==> config.mk <==
export PLATFORM = asap7
export DESIGN_NAME = param_piso
export DESIGN_NICKNAME = d
export VERILOG_FILES = /design/src/rtl/serial_pkg.sv /design/src/rtl/param_piso.sv
export SDC_FILE = /design/constraint.sdc
export NUM_CORES = 1
export LEC_CHECK = 0
export BUFFER_PORTS_ARGS = -buffer_cell BUFx3_ASAP7_75t_R
export CORE_AREA = 1 1 5.1 5.3
export CORNER = TC
export DETAILED_ROUTE_END_ITERATION = 7
export DIE_AREA = 0 0 6.1 6.3
export PLACE_DENSITY = 0.75
export SLEW_MARGIN = 20
export SYNTH_ARGS = -nofsm -noshare
export SYNTH_HDL_FRONTEND = slang
export SYNTH_SLANG_ARGS = --single-unit
==> constraint.sdc <==
# times in ps, capacitances in fF
create_clock -name clk -period 280 [get_ports clk]
set_clock_uncertainty 10 [all_clocks]
set_input_delay 14 -clock clk [delete_from_list [all_inputs] [get_ports clk]]
set_output_delay 14 -clock clk [all_outputs]
set_load 0.5 [all_outputs]
==> src/rtl/serial_pkg.sv <==
// Shared definitions for the serial datapath blocks (PISO and the serial adder control path).
package serial_pkg;

    typedef enum logic {
        StIdle  = 1'b0,
        StShift = 1'b1
    } serial_state_e;

endpackage

==> src/rtl/param_piso.sv <==
// Parameterised parallel-in/serial-out shifter with valid/ready load handshake and
// per-bit serial consume enable; supports zero-bubble back-to-back words.
module param_piso
    import serial_pkg::*;
#(
    parameter int unsigned WIDTH     = 4,
    parameter int unsigned MSB_FIRST = 0
) (
    input  logic             clk,
    input  logic             reset,
    input  logic             in_valid,
    output logic             in_ready,
    input  logic [WIDTH-1:0] d_in,
    input  logic             s_en,
    output logic             s_out,
    output logic             s_valid,
    output logic             s_last,
    output logic             busy
);

    localparam int unsigned CntW = (WIDTH > 1) ? $clog2(WIDTH) : 1;
    localparam logic [CntW-1:0] LastCnt = CntW'(WIDTH - 1);

    serial_state_e    state_q, state_d;
    logic [WIDTH-1:0] shreg_q, shreg_d;
    logic [CntW-1:0]  cnt_q, cnt_d;

    logic shifting;
    logic last_bit;
    logic last_taken;

    assign shifting   = (state_q == StShift);
    assign last_bit   = shifting && (cnt_q == LastCnt);
    assign last_taken = last_bit && s_en;

    // Outputs come only from registered state, so d_in never reaches s_out.
    always_comb begin
        s_valid  = shifting;
        busy     = shifting;
        s_last   = last_bit;
        in_ready = !shifting || last_taken;
        s_out    = 1'b0;
        if (shifting) begin
            s_out = (MSB_FIRST != 0) ? shreg_q[WIDTH-1] : shreg_q[0];
        end
    end

    always_comb begin
        state_d = state_q;
        shreg_d = shreg_q;
        cnt_d   = cnt_q;
        unique case (state_q)
            StIdle: begin
                if (in_valid) begin
                    state_d = StShift;
                    shreg_d = d_in;
                    cnt_d   = '0;
                end
            end
            StShift: begin
                if (s_en) begin
                    if (last_bit) begin
                        // Reload immediately when the next word is waiting.
                        if (in_valid) begin
                            shreg_d = d_in;
                            cnt_d   = '0;
                        end else begin
                            state_d = StIdle;
                            shreg_d = '0;
                            cnt_d   = '0;
                        end
                    end else begin
                        shreg_d = (MSB_FIRST != 0) ? (shreg_q << 1) : (shreg_q >> 1);
                        cnt_d   = cnt_q + 1'b1;
                    end
                end
            end
            default: begin
                state_d = StIdle;
                shreg_d = '0;
                cnt_d   = '0;
            end
        endcase
    end

    always_ff @(posedge clk) begin
        if (reset) begin
            state_q <= StIdle;
            shreg_q <= '0;
            cnt_q   <= '0;
        end else begin
            state_q <= state_d;
            shreg_q <= shreg_d;
            cnt_q   <= cnt_d;
        end
    end

endmodule

; Yosys cells after proc, flatten, opt, wreduce, memory -nomap -nowiden
; Index checks and enable logic that the tools add are counted.
[op_classes]
shift = 0
magnitude_cmp = 0
n_reduce_logical = 5
n_addsub = 1
n_mux = 14
bitwise_logic = 1
mul = 0
div = 0
eq_ne = 3
[ops]
columns = operator, count
row1 = $mux 4, 4
row2 = $pmux 4 s2, 1
row3 = $mux 2, 3
row4 = $mux 1, 4
row5 = $ne 2x2->1 const B, 2
row6 = $pmux 2 s2, 1
row7 = $add 2x1->2 const B, 1
row8 = $eq 2x2->1 const B, 1
row9 = $logic_and 1x1->1, 2
row10 = $pmux 1 s2, 1
row11 = $reduce_and 2->1, 1
row12 = $logic_not 1->1, 1
row13 = $logic_or 1x1->1, 1
row14 = $not 1->1, 1
[word_totals]
n_memories = 0
word_cells = 27
mem_bits_ro = 0
ff_bits = 7
ram_bits = 0
out_inout_bits = 5
latch_bits = 0

; Longest topological paths before layout
; Gate-level depths: netlist of run 1.
[depth]
depth_word = 5
depth_mapped = 4
depth_no_buf = 3

; Worst setup path before layout of run 1
; OpenSTA, ideal clock, no wires.
[synth_path]
path_kind = reg2reg
startpoint = register state_q (netlist: busy)
endpoint = register cnt_q[1]
setup_ps = 19.7
n_path_buf = 1
arrival_ps = 154.9
synth_period_minus_slack_ps = 184.6
path_stages_with_launch = 5
setup_slack_ps = 95.4
cell_sequence = DFFHQNx1 -> BUFx12f -> NAND2x2 -> OA211x2 -> OA31x2
[synth_via]
elab_chain_cells = 4
[synth_lines]
columns = element, line
row1 = from (decl), param_piso.sv:24  ; serial_state_e state_q, state_d;
row2 = from (signal assigned), param_piso.sv:88  ; state_q <= StIdle;
row3 = from (signal assigned), param_piso.sv:92  ; state_q <= state_d;
row4 = $logic_and 1x1->1, param_piso.sv:33  ; assign last_bit = shifting && (cnt_q == LastCnt);
row5 = $mux 2, param_piso.sv:62  ; if (last_bit) begin
row6 = $mux 2, param_piso.sv:61  ; if (s_en) begin
row7 = $pmux 2 s2, param_piso.sv:52  ; unique case (state_q)
row8 = to (signal assigned), param_piso.sv:94  ; cnt_q <= cnt_d;
row9 = to (decl), param_piso.sv:26  ; logic [CntW-1:0] cnt_q, cnt_d;
; Parallel ways exist; a longest one is shown, timed or not. The select of a mux whose other input is x is not followed.
; A chain may end at the register's enable or synchronous reset.

; Final worst setup path of run 1
[layout_path]
startpoint = register state_q (netlist: busy)
endpoint = register shreg_q[1]
[layout_via]
elab_chain_cells = 4
[layout_lines]
columns = element, line
row1 = $logic_and 1x1->1, param_piso.sv:33
row2 = $mux 4, param_piso.sv:62
row3 = $mux 4, param_piso.sv:61
row4 = $pmux 4 s2, param_piso.sv:52
row5 = to (signal assigned), param_piso.sv:93  ; shreg_q <= shreg_d;
row6 = to (decl), param_piso.sv:25  ; logic [WIDTH-1:0] shreg_q, shreg_d;
; Parallel ways exist; a longest one is shown, timed or not. The select of a mux whose other input is x is not followed.

==> reports/qor.yml, run 1 <==
outcome:
  outcome: "finished, final reports clean"
yosys:
  ys_seq_area_share_pct: 25.97
  yosysMostFrequentCell: "DFFHQNx1"
  syn_area_sq_um: 7.859
  synthArstFlopShare_pct: 0
  synthDominantCellAreaShare_pct: 25.97
  synth_nets: 63
  netlist.top_cell.by_area: "DFFHQNx1"
  synth.distinct_cells: 22
  yosys-top-cells-area: "DFFHQNx1 26%, AOI221x1 16%, AND2x2 6.7%"
  synth_flop_cell: "DFFHQNx1"
  ys_seq_elements: 7
  yosys_warnings: 1
  avgSynthCellArea_sq_um: 0.1429
  synthCells: 55
  synth_common_cells: "7 x DFFHQNx1, 6 x AND2x2, 6 x AOI221x1, 6 x NOR2x1, 4 x INVx1"
route:
  via_per_inst: 5.352
  drc_errors: 0
  first_pass_iters: 2
  dr_total_vias: 562
  drtIter0Drc: 4
  ant_nets: 0
  routed_wl_um: 141
  wire_per_inst_um: 1.343
sta:
  max_clock_freq_mhz: 4236
  fin_hold_ws_ps: 4.018
  hold_viol_final: 0
  min_period_over_period_pct: 84.30
  worst_slew_pin_slew_ps: 56.89
  period_needed_ps: 236.0
  slew_viol_final: 0
  rsz0062_at_grt: "false"
  setup_viol: 0
  relSlewSlack_pct: 82.22
  finalSetupTns_ps: 0
power_and_ir_drop:
  powerDensity_nw_per_um2: 8223
  ir_drop_uv: 2195
  p_leak_nw: 7.677
critical_path:
  cp-end-kind: "register"
  start_kind: "register"
  critPathArrivalTime_ps: 254
  cp_max_fo: 16
  path_class: "register to register"
  rr_endpoint: "shreg_q[1]"
  r2r_cells: 5
  worstPathRequired_ps: 298
  r2r_start: "busy"
  r2r_slack_ps: 44
clock_network:
  h-tree-depth: 1
  hold_buffers: 6
  clockBufferDepth: 2
  clk_pin_slew_ps: 15
  cts_root_buf: "BUFx2"
  post_cts_resized: 0
  cts_setup_buffers: 0
  numCtsBuffers: 3
  cts_tree: "built"
  insertion_delay_ps: 38
  cts.sinks: 7
finish:
  fin_cells: 105
  post-route-util_pct: 61.07
  design_area_sq_um: 10.02
  fin_nets: 84
  area_growth_pct: 27.45
  diodes: 0
  drive_gt1_share_pct: 54.67
flow_run:
  drv_cap: 0
place:
  dp.cells: 95
  port_buffers: 12
  gp_congestion: 0.4816
  dp_hpwl_um: 106.6
  place_area_sq_um: 9.287
grt:
  grt_max_degree: 17
  overflow: 0
  grt_pass1_wl_um: 246
  grt_util_all_layers_pct: 5.428
  grt_pass1_vias: 581
min_path:
  worstHoldStart: "in_valid"
  min_path_cells: 3
  hp-class: "primary input to register"
  hold_end: "busy"
die:
  die_h_um: 6.300
  core_sq_um: 16.40
  floorplan.initialDensity_pct: 47.91
  die-area_sq_um: 38.43
  io_pins: 13
  num_rows: 15
  die_width_um: 6.100
-- per-layer routing --
metal  track usage, %  routed length [um]  vias up
M1                  -                   -      236
M2              10.28                  51      292
M3              9.520                  70       23
M4              3.326                   9       11
M5              3.917                   9        0
M6                  0                   0        0
M7                  0                   0        -
-- power by group --
part           switching, mW  leakage, nW  internal, mW
clock                 0.0118        0.273        0.0144
sequential           0.00203         1.58        0.0324
combinational         0.0109         5.83        0.0108
total                 0.0248         7.68        0.0576
-- cells by family (layout without fill, tap and decap cells) --
| group | Yosys count | after routing | share of synthesized area, % |
|---|---|---|---|
| flip-flops | 7 | 7 | 25.97 |
| AO/OA/AOI/OAI | 19 | 19 | 37.48 |
| AND/OR/NAND/NOR | 18 | 18 | 21.71 |
| buffers and inverters | 10 | 30 | 12.80 |
| XOR/XNOR | 1 | 1 | 2.041 |
-- layout make-up --
class                           instances  area (sq um)
Clock buffer                            4        0.2916
Fill cell                              97         6.386
Inverter                                6        0.3353
Multi-Input combinational cell         38         4.811
Sequential cell                         7         2.041
Tap cell                               30        0.8748
Timing Repair Buffer                   20         1.662
-- through the flow --
stage                     total power, mW  setup slack (ps)
after floorplan                   0.05187             95.37
after detailed placement          0.05532             59.74
after global routing              0.08548             34.70
final                             0.08236             43.95
after global placement            0.05517             63.69
after CTS                         0.08239             45.44
-- worst max-delay path: stages (launching register included) --
cell and delay [ps]:
DFFHQNx1 54, BUFx3 43, NOR2x1 39, AO21x1 38, AOI221x1 19, BUFx2 21
-- registers in the layout, indices dropped and copies added (netlist names) --
register  flops
shreg_q       4
busy          1
cnt_q         2
-- cells in the final DEF, fill, tap and decap left out --
master    instances
BUFx3            14
NOR2x1            6
AOI22x1           3
NOR2x2            1
OR2x2             1
INVx2             1
AND3x1            2
XNOR2x2           1
AND4x1            1
AO21x1            3
AO31x2            1
DFFHQNx1          7
OA21x2            1
NAND2x2           1
AOI21x1           2
INVx5             1
AND2x2            6
OA211x2           2
INVx1             4
OA31x2            1
BUFx2            10
AOI221x1          6
-- how the worst max path moves through the flow --
stage,from,end,slack (ps),cells after the start
after CTS,busy,shreg_q[1],45,5
after floorplan,busy,cnt_q[1],95,4
after detailed placement,busy,shreg_q[0],60,4
final,busy,shreg_q[1],44,5
after global routing,busy,shreg_q[1],35,5
after global placement,busy,shreg_q[0],64,4
(Power assumes the default switching activity.)
==> inputs of run 2 (changes only) <==
==> constraint.sdc (replaced) <==
# times in ps, capacitances in fF
create_clock -name clk -period 240 [get_ports clk]
set_clock_uncertainty 10 [all_clocks]
set_input_delay 12 -clock clk [delete_from_list [all_inputs] [get_ports clk]]
set_output_delay 12 -clock clk [all_outputs]
set_load 0.5 [all_outputs]
==> reports/qor.yml, run 2 (synthesis results as in run 1) <==
outcome:
  outcome: "finished, final reports clean"
critical_path:
  critPathArrivalTime_ps: 194  # -60 ps
  cp-end-kind: "output pin"
  rr_endpoint: "cnt_q[1]"
  r2r_slack_ps: 51  # +7 ps
  start_kind: "register"
  path_class: "register to output pin"
  r2r_cells: 4  # -1
  worstPathRequired_ps: 218  # -80 ps
  r2r_start: "busy"
  cp_max_fo: 6  # -10
power_and_ir_drop:
  ir_drop_uv: 3675  # +67%
  powerDensity_nw_per_um2: 9602  # +17%
  p_clk_share_pct: 32.1  # +0.3 points
  pwr-share-seq_pct: 42.1  # +0.3 points
  power_frac_comb_pct: 25.8  # -0.5 points
  p_int_uw: 67.00  # +16%
  p_total_uw: 95.90  # +16%
  p_sw_uw: 28.89  # +17%
  p_leak_nw: 7.663  # -0.19%
  swShare_pct: 30.13  # +0.038 points
route:
  m4_length_um: 9  # unchanged
  m3WireLength_um: 64  # -8.6%
  ant_nets: 0  # unchanged
  drt-m2-wl_um: 49  # -3.9%
  wire_per_inst_um: 1.288  # -4.1%
  via_per_inst: 5.327  # -0.48%
  routed_wl_um: 134  # -5.0%
  drc_errors: 0  # unchanged
  dr_total_vias: 554  # -1.4%
  drtIter0Drc: 5  # +1
  first_pass_iters: 2  # unchanged
clock_network:
  h-tree-depth: 1  # unchanged
  cts_root_buf: "BUFx2"
  clockBufferDepth: 2  # unchanged
  insertion_delay_ps: 38  # about the same
  clk_pin_slew_ps: 16  # about the same
  numCtsBuffers: 3  # unchanged
  cts_tree: "built"
  cts.sinks: 7  # unchanged
  post_cts_resized: 0  # unchanged
  cts_setup_buffers: 0  # unchanged
die:
  core_sq_um: 16.40  # unchanged
  die_width_um: 6.100  # unchanged
  die-area_sq_um: 38.43  # unchanged
  die_h_um: 6.300  # unchanged
  io_pins: 13  # unchanged
  floorplan.initialDensity_pct: 47.91  # unchanged
  num_rows: 15  # unchanged
sta:
  finalSetupTns_ps: 0  # unchanged
  min_period_over_period_pct: 90.00
  max_clock_freq_mhz: 4630
  hold_viol_final: 0  # unchanged
  relSlewSlack_pct: 82.49  # +0.27 points
  setup_viol: 0  # unchanged
  fin_hold_ws_ps: 1.204  # -2.814 ps
  period_needed_ps: 216.0
  slew_viol_final: 0  # unchanged
  worst_slew_pin_slew_ps: 56.02  # -0.8723 ps
  setup_slack_ps: 24.00  # -19.95 ps
  rsz0062_at_grt: "false"
min_path:
  worstHoldStart: "d_in[3]"
  hp-class: "primary input to register"
  hold_end: "shreg_q[3]"
  min_path_cells: 3  # unchanged
finish:
  largest_reg_flops: 4  # unchanged
  nFillCells: 86  # -11%
  seq_area_sq_um: 2.041  # unchanged
  final_cell_mix: "12 x BUFx3, 10 x BUFx2, 7 x DFFHQNx1"
  top_register: "shreg_q"
  area_growth_pct: 27.08
  layout_commonest_cell: "BUFx3"
  diodes: 0  # unchanged
  design_area_sq_um: 9.987  # -0.29%
  fin_nets: 83  # -1.2%
  post-route-util_pct: 60.89  # -0.18 points
  drive_gt1_share_pct: 54.05  # -0.61 points
  multiInputGateArea_sq_um: 4.811  # unchanged
  fin_cells: 104  # -0.95%
place:
  dp_hpwl_um: 99.50  # -6.7%
  place_area_sq_um: 9.258  # -0.31%
  pre_cts_ws_ps: 45.76  # -13.98 ps
  port_buffers: 12  # unchanged
  dp.cells: 94  # -1.1%
  gp_congestion: 0.4748  # -1.4%
grt:
  grt_pass1_vias: 561  # -3.4%
  grt_max_degree: 20  # +3
  overflow: 0  # unchanged
  grt_util_all_layers_pct: 5.006  # -0.42 points
  grt_pass1_wl_um: 229  # -6.9%
flow_run:
  drv_cap: 0  # unchanged
[run 2: cell count changes in the layout (fill, tap and decap cells not counted)]
cell and change:
BUFx6f +1, BUFx3 -2
[run 2: routing by layer]
metal	up-vias	track usage, %	share of wire (%)
M1	234	-	-
M2	286	9.568	37
M3	23	8.788	48
M4	11	2.982	6.7
M5	0	3.591	6.7
M6	0	0	0
M7	-	0	0
[run 2: cell type report]
class                           instances  share of cell area, %
Multi-Input combinational cell         38                  48.18
Clock buffer                            4                  2.920
Inverter                                6                  3.358
Sequential cell                         7                  20.44
Timing Repair Buffer                   19                  16.35
Tap cell                               30                  8.759
[run 2: power by group through the flow]
| stage | clock network, mW | logic, mW | registers, mW |
|---|---|---|---|
| 6_report | 0.0308 | 0.0248 | 0.0403 |
| 5_1_grt | 0.0323 | 0.0260 | 0.0404 |
| 4_1_cts | 0.0309 | 0.0250 | 0.0404 |
| 3_5_place_dp | 0 | 0.0231 | 0.0413 |
| 3_3_place_gp | 0 | 0.0230 | 0.0414 |
| 2_1_floorplan | 0 | 0.0192 | 0.0413 |
[run 2: worst max-delay path by stage]
stage	depth (start not counted)	startpoint	slack [ps]	endpoint
final	3	cnt_q[0]	24	in_ready
after global routing	3	cnt_q[0]	16	in_ready
after CTS	3	cnt_q[0]	23	in_ready
after detailed placement	4	busy	46	cnt_q[1]
after global placement	4	busy	48	cnt_q[1]
after floorplan	4	busy	55	cnt_q[1]
[run 2: what timing repair did]
action | in CTS | in global routing
hold buffers | 6 | 0
setup endpoints to repair | 0 | 0
endpoints found under the hold margin | 4 | 0
[run 2: worst max-delay path: stages (launching register included)]
cell	delay, ps
DFFHQNx1	72
NOR2x2	31
AO21x1	31
BUFx3	20
==> inputs of run 3 (changes only) <==
--- a/config.mk
+++ b/config.mk
@@ -8,6 +8,7 @@
 export BUFFER_PORTS_ARGS = -buffer_cell BUFx3_ASAP7_75t_R
 export CORE_AREA = 1 1 5.1 5.3
 export CORNER = TC
+export CTS_BUF_LIST = BUFx4_ASAP7_75t_R
 export DETAILED_ROUTE_END_ITERATION = 7
 export DIE_AREA = 0 0 6.1 6.3
 export PLACE_DENSITY = 0.75
==> reports/qor.yml, run 3 (synthesis results as in run 1) <==
outcome:
  outcome: "finished with violations"
  violations: "hold timing"
die:
  floorplan.initialDensity_pct: 47.91  # unchanged
  num_rows: 15  # unchanged
  io_pins: 13  # unchanged
  die_h_um: 6.300  # unchanged
  die-area_sq_um: 38.43  # unchanged
  core_sq_um: 16.40  # unchanged
  die_width_um: 6.100  # unchanged
grt:
  grt_pass1_vias: 552  # -1.6%
  grt_util_all_layers_pct: 4.832  # -0.17 points
  overflow: 0  # unchanged
  grt_pass1_wl_um: 224  # -2.2%
  grt_max_degree: 20  # unchanged
route:
  dr_total_vias: 574  # +3.6%
  via_per_inst: 5.364  # +0.71%
  m4_length_um: 9  # unchanged
  drtIter0Drc: 5  # unchanged
  m3WireLength_um: 61  # -4.7%
  wire_per_inst_um: 1.224  # -5.0%
  drc_errors: 0  # unchanged
  drt-m2-wl_um: 50  # +2.0%
  routed_wl_um: 131  # -2.2%
  ant_nets: 0  # unchanged
  first_pass_iters: 2  # unchanged
clock_network:
  cts.sinks: 7  # unchanged
  insertion_delay_ps: 47  # +8 ps
  cts_root_buf: "BUFx4"
  h-tree-depth: 1  # unchanged
  clockBufferDepth: 2  # unchanged
  cts_tree: "built"
  numCtsBuffers: 3  # unchanged
  cts_setup_buffers: 0  # unchanged
  clk_pin_slew_ps: 13  # -3 ps
sta:
  slew_viol_final: 0  # unchanged
  rsz0062_at_grt: "false"
  fin_hold_ws_ps: -0.1897  # -1.394 ps
  relSlewSlack_pct: 82.48  # about the same
  period_needed_ps: 223.1  # +7.065 ps
  min_period_over_period_pct: 92.94  # +2.9 points
  worst_slew_pin_slew_ps: 56.07  # +0.05396 ps
  hold_viol_final: 1  # +1
  finalSetupTns_ps: 0  # unchanged
  setup_slack_ps: 16.94  # -7.065 ps
  setup_viol: 0  # unchanged
  max_clock_freq_mhz: 4483  # -3.2%
place:
  dp.cells: 94  # unchanged
  pre_cts_ws_ps: 45.76  # unchanged
  port_buffers: 12  # unchanged
  gp_congestion: 0.4748  # unchanged
  dp_hpwl_um: 99.50  # unchanged
critical_path:
  r2r_start: "busy"
  r2r_cells: 4  # unchanged
  worstPathRequired_ps: 218  # about the same
  path_class: "register to output pin"
  rr_endpoint: "cnt_q[1]"
  cp-end-kind: "output pin"
  r2r_slack_ps: 51  # about the same
  critPathArrivalTime_ps: 201  # +7 ps
  max_stage_delay_ps: 71  # about the same
  crit_chain: "NOR2x2 > AO21x1 > BUFx3"
  cp_max_fo: 6  # unchanged
  slowest_stage: "DFFHQNx1"
  start_kind: "register"
finish:
  drive_gt1_share_pct: 55.84  # +1.8 points
  post-route-util_pct: 62.93  # +2.0 points
  top_register: "shreg_q"
  diodes: 0  # unchanged
  fin_cells: 107  # +2.9%
  layout_commonest_cell: "BUFx3"
  largest_reg_flops: 4  # unchanged
  fin_nets: 86  # +3.6%
  final_cell_mix: "12 x BUFx3, 9 x BUFx2, 7 x DFFHQNx1"
  area_growth_pct: 31.35
power_and_ir_drop:
  ir_drop_uv: 3652  # -0.60%
  swShare_pct: 26.49  # -3.6 points
  p_leak_nw: 8.072  # +5.3%
  p_clk_share_pct: 39.8  # +7.7 points
  power_frac_comb_pct: 23.3  # -2.5 points
  p_int_uw: 80.54  # +20%
  pwr-share-seq_pct: 36.9  # -5.2 points
  p_sw_uw: 29.03  # +0.47%
  powerDensity_nw_per_um2: 10610  # +11%
min_path:
  min_path_cells: 4  # +1
  hp-class: "primary input to register"
  hold_end: "shreg_q[1]"
  worstHoldStart: "d_in[1]"
flow_run:
  drv_cap: 0  # unchanged
run 3: worst max-delay path by stage:
stage	endpoint	startpoint	cells past startpoint	slack, ps
after floorplan	cnt_q[1]	busy	4	55
after global placement	cnt_q[1]	busy	4	48
after detailed placement	cnt_q[1]	busy	4	46
after CTS	in_ready	cnt_q[0]	3	15
after global routing	in_ready	cnt_q[0]	3	9
final	in_ready	cnt_q[0]	3	17
run 3: worst max-delay path, delay by kind of cell (launching register included):
kind / cells / cell delay, ps
compound gates: 1 / 31
buf+inv: 1 / 20
flops: 1 / 71
simple gates: 1 / 31
run 3: per-stage QoR:
step	hold slack (ps)	instance area (sq um)	power [mW]
final	-0.1897	10.32	0.1096
after global routing	0.8581	10.32	0.1128
after CTS	0.1027	10.32	0.1103
after detailed placement	21.27	9.258	0.06443
after global placement	20.70	9.258	0.06435
after floorplan	12.51	7.859	0.06052
run 3: power groups by stage:
stage                     sequential [mW]  clock [mW]  combinational, mW
after global routing               0.0406      0.0455             0.0267
after CTS                          0.0405      0.0441             0.0257
after global placement             0.0414           0             0.0230
after detailed placement           0.0413           0             0.0231
after floorplan                    0.0413           0             0.0192
final                              0.0405      0.0436             0.0255
run 3: what timing repair did:
action                                 4_1_cts  5_1_grt
hold buffers                                 9        0
resized for setup                            0        0
endpoints found under the hold margin        6        0
run 3: final cells by class:
type                       instances  area (sq um)
clock buffer                       4        0.4082
inverter                           6        0.3353
multi-input combinational         38         4.811
tap                               30        0.8748
timing repair buffer              22         1.852
sequential                         7         2.041
fill                              77         6.080
run 3: routing by layer:
layer  vias up  global-route usage (%)  share of wire, %
M7           -                       0                 0
M6           0                       0                 0
M5           0                   3.047               6.1
M4          14                   2.867               6.9
M3          24                   8.218                47
M2         296                   9.979                38
M1         240                       -                 -
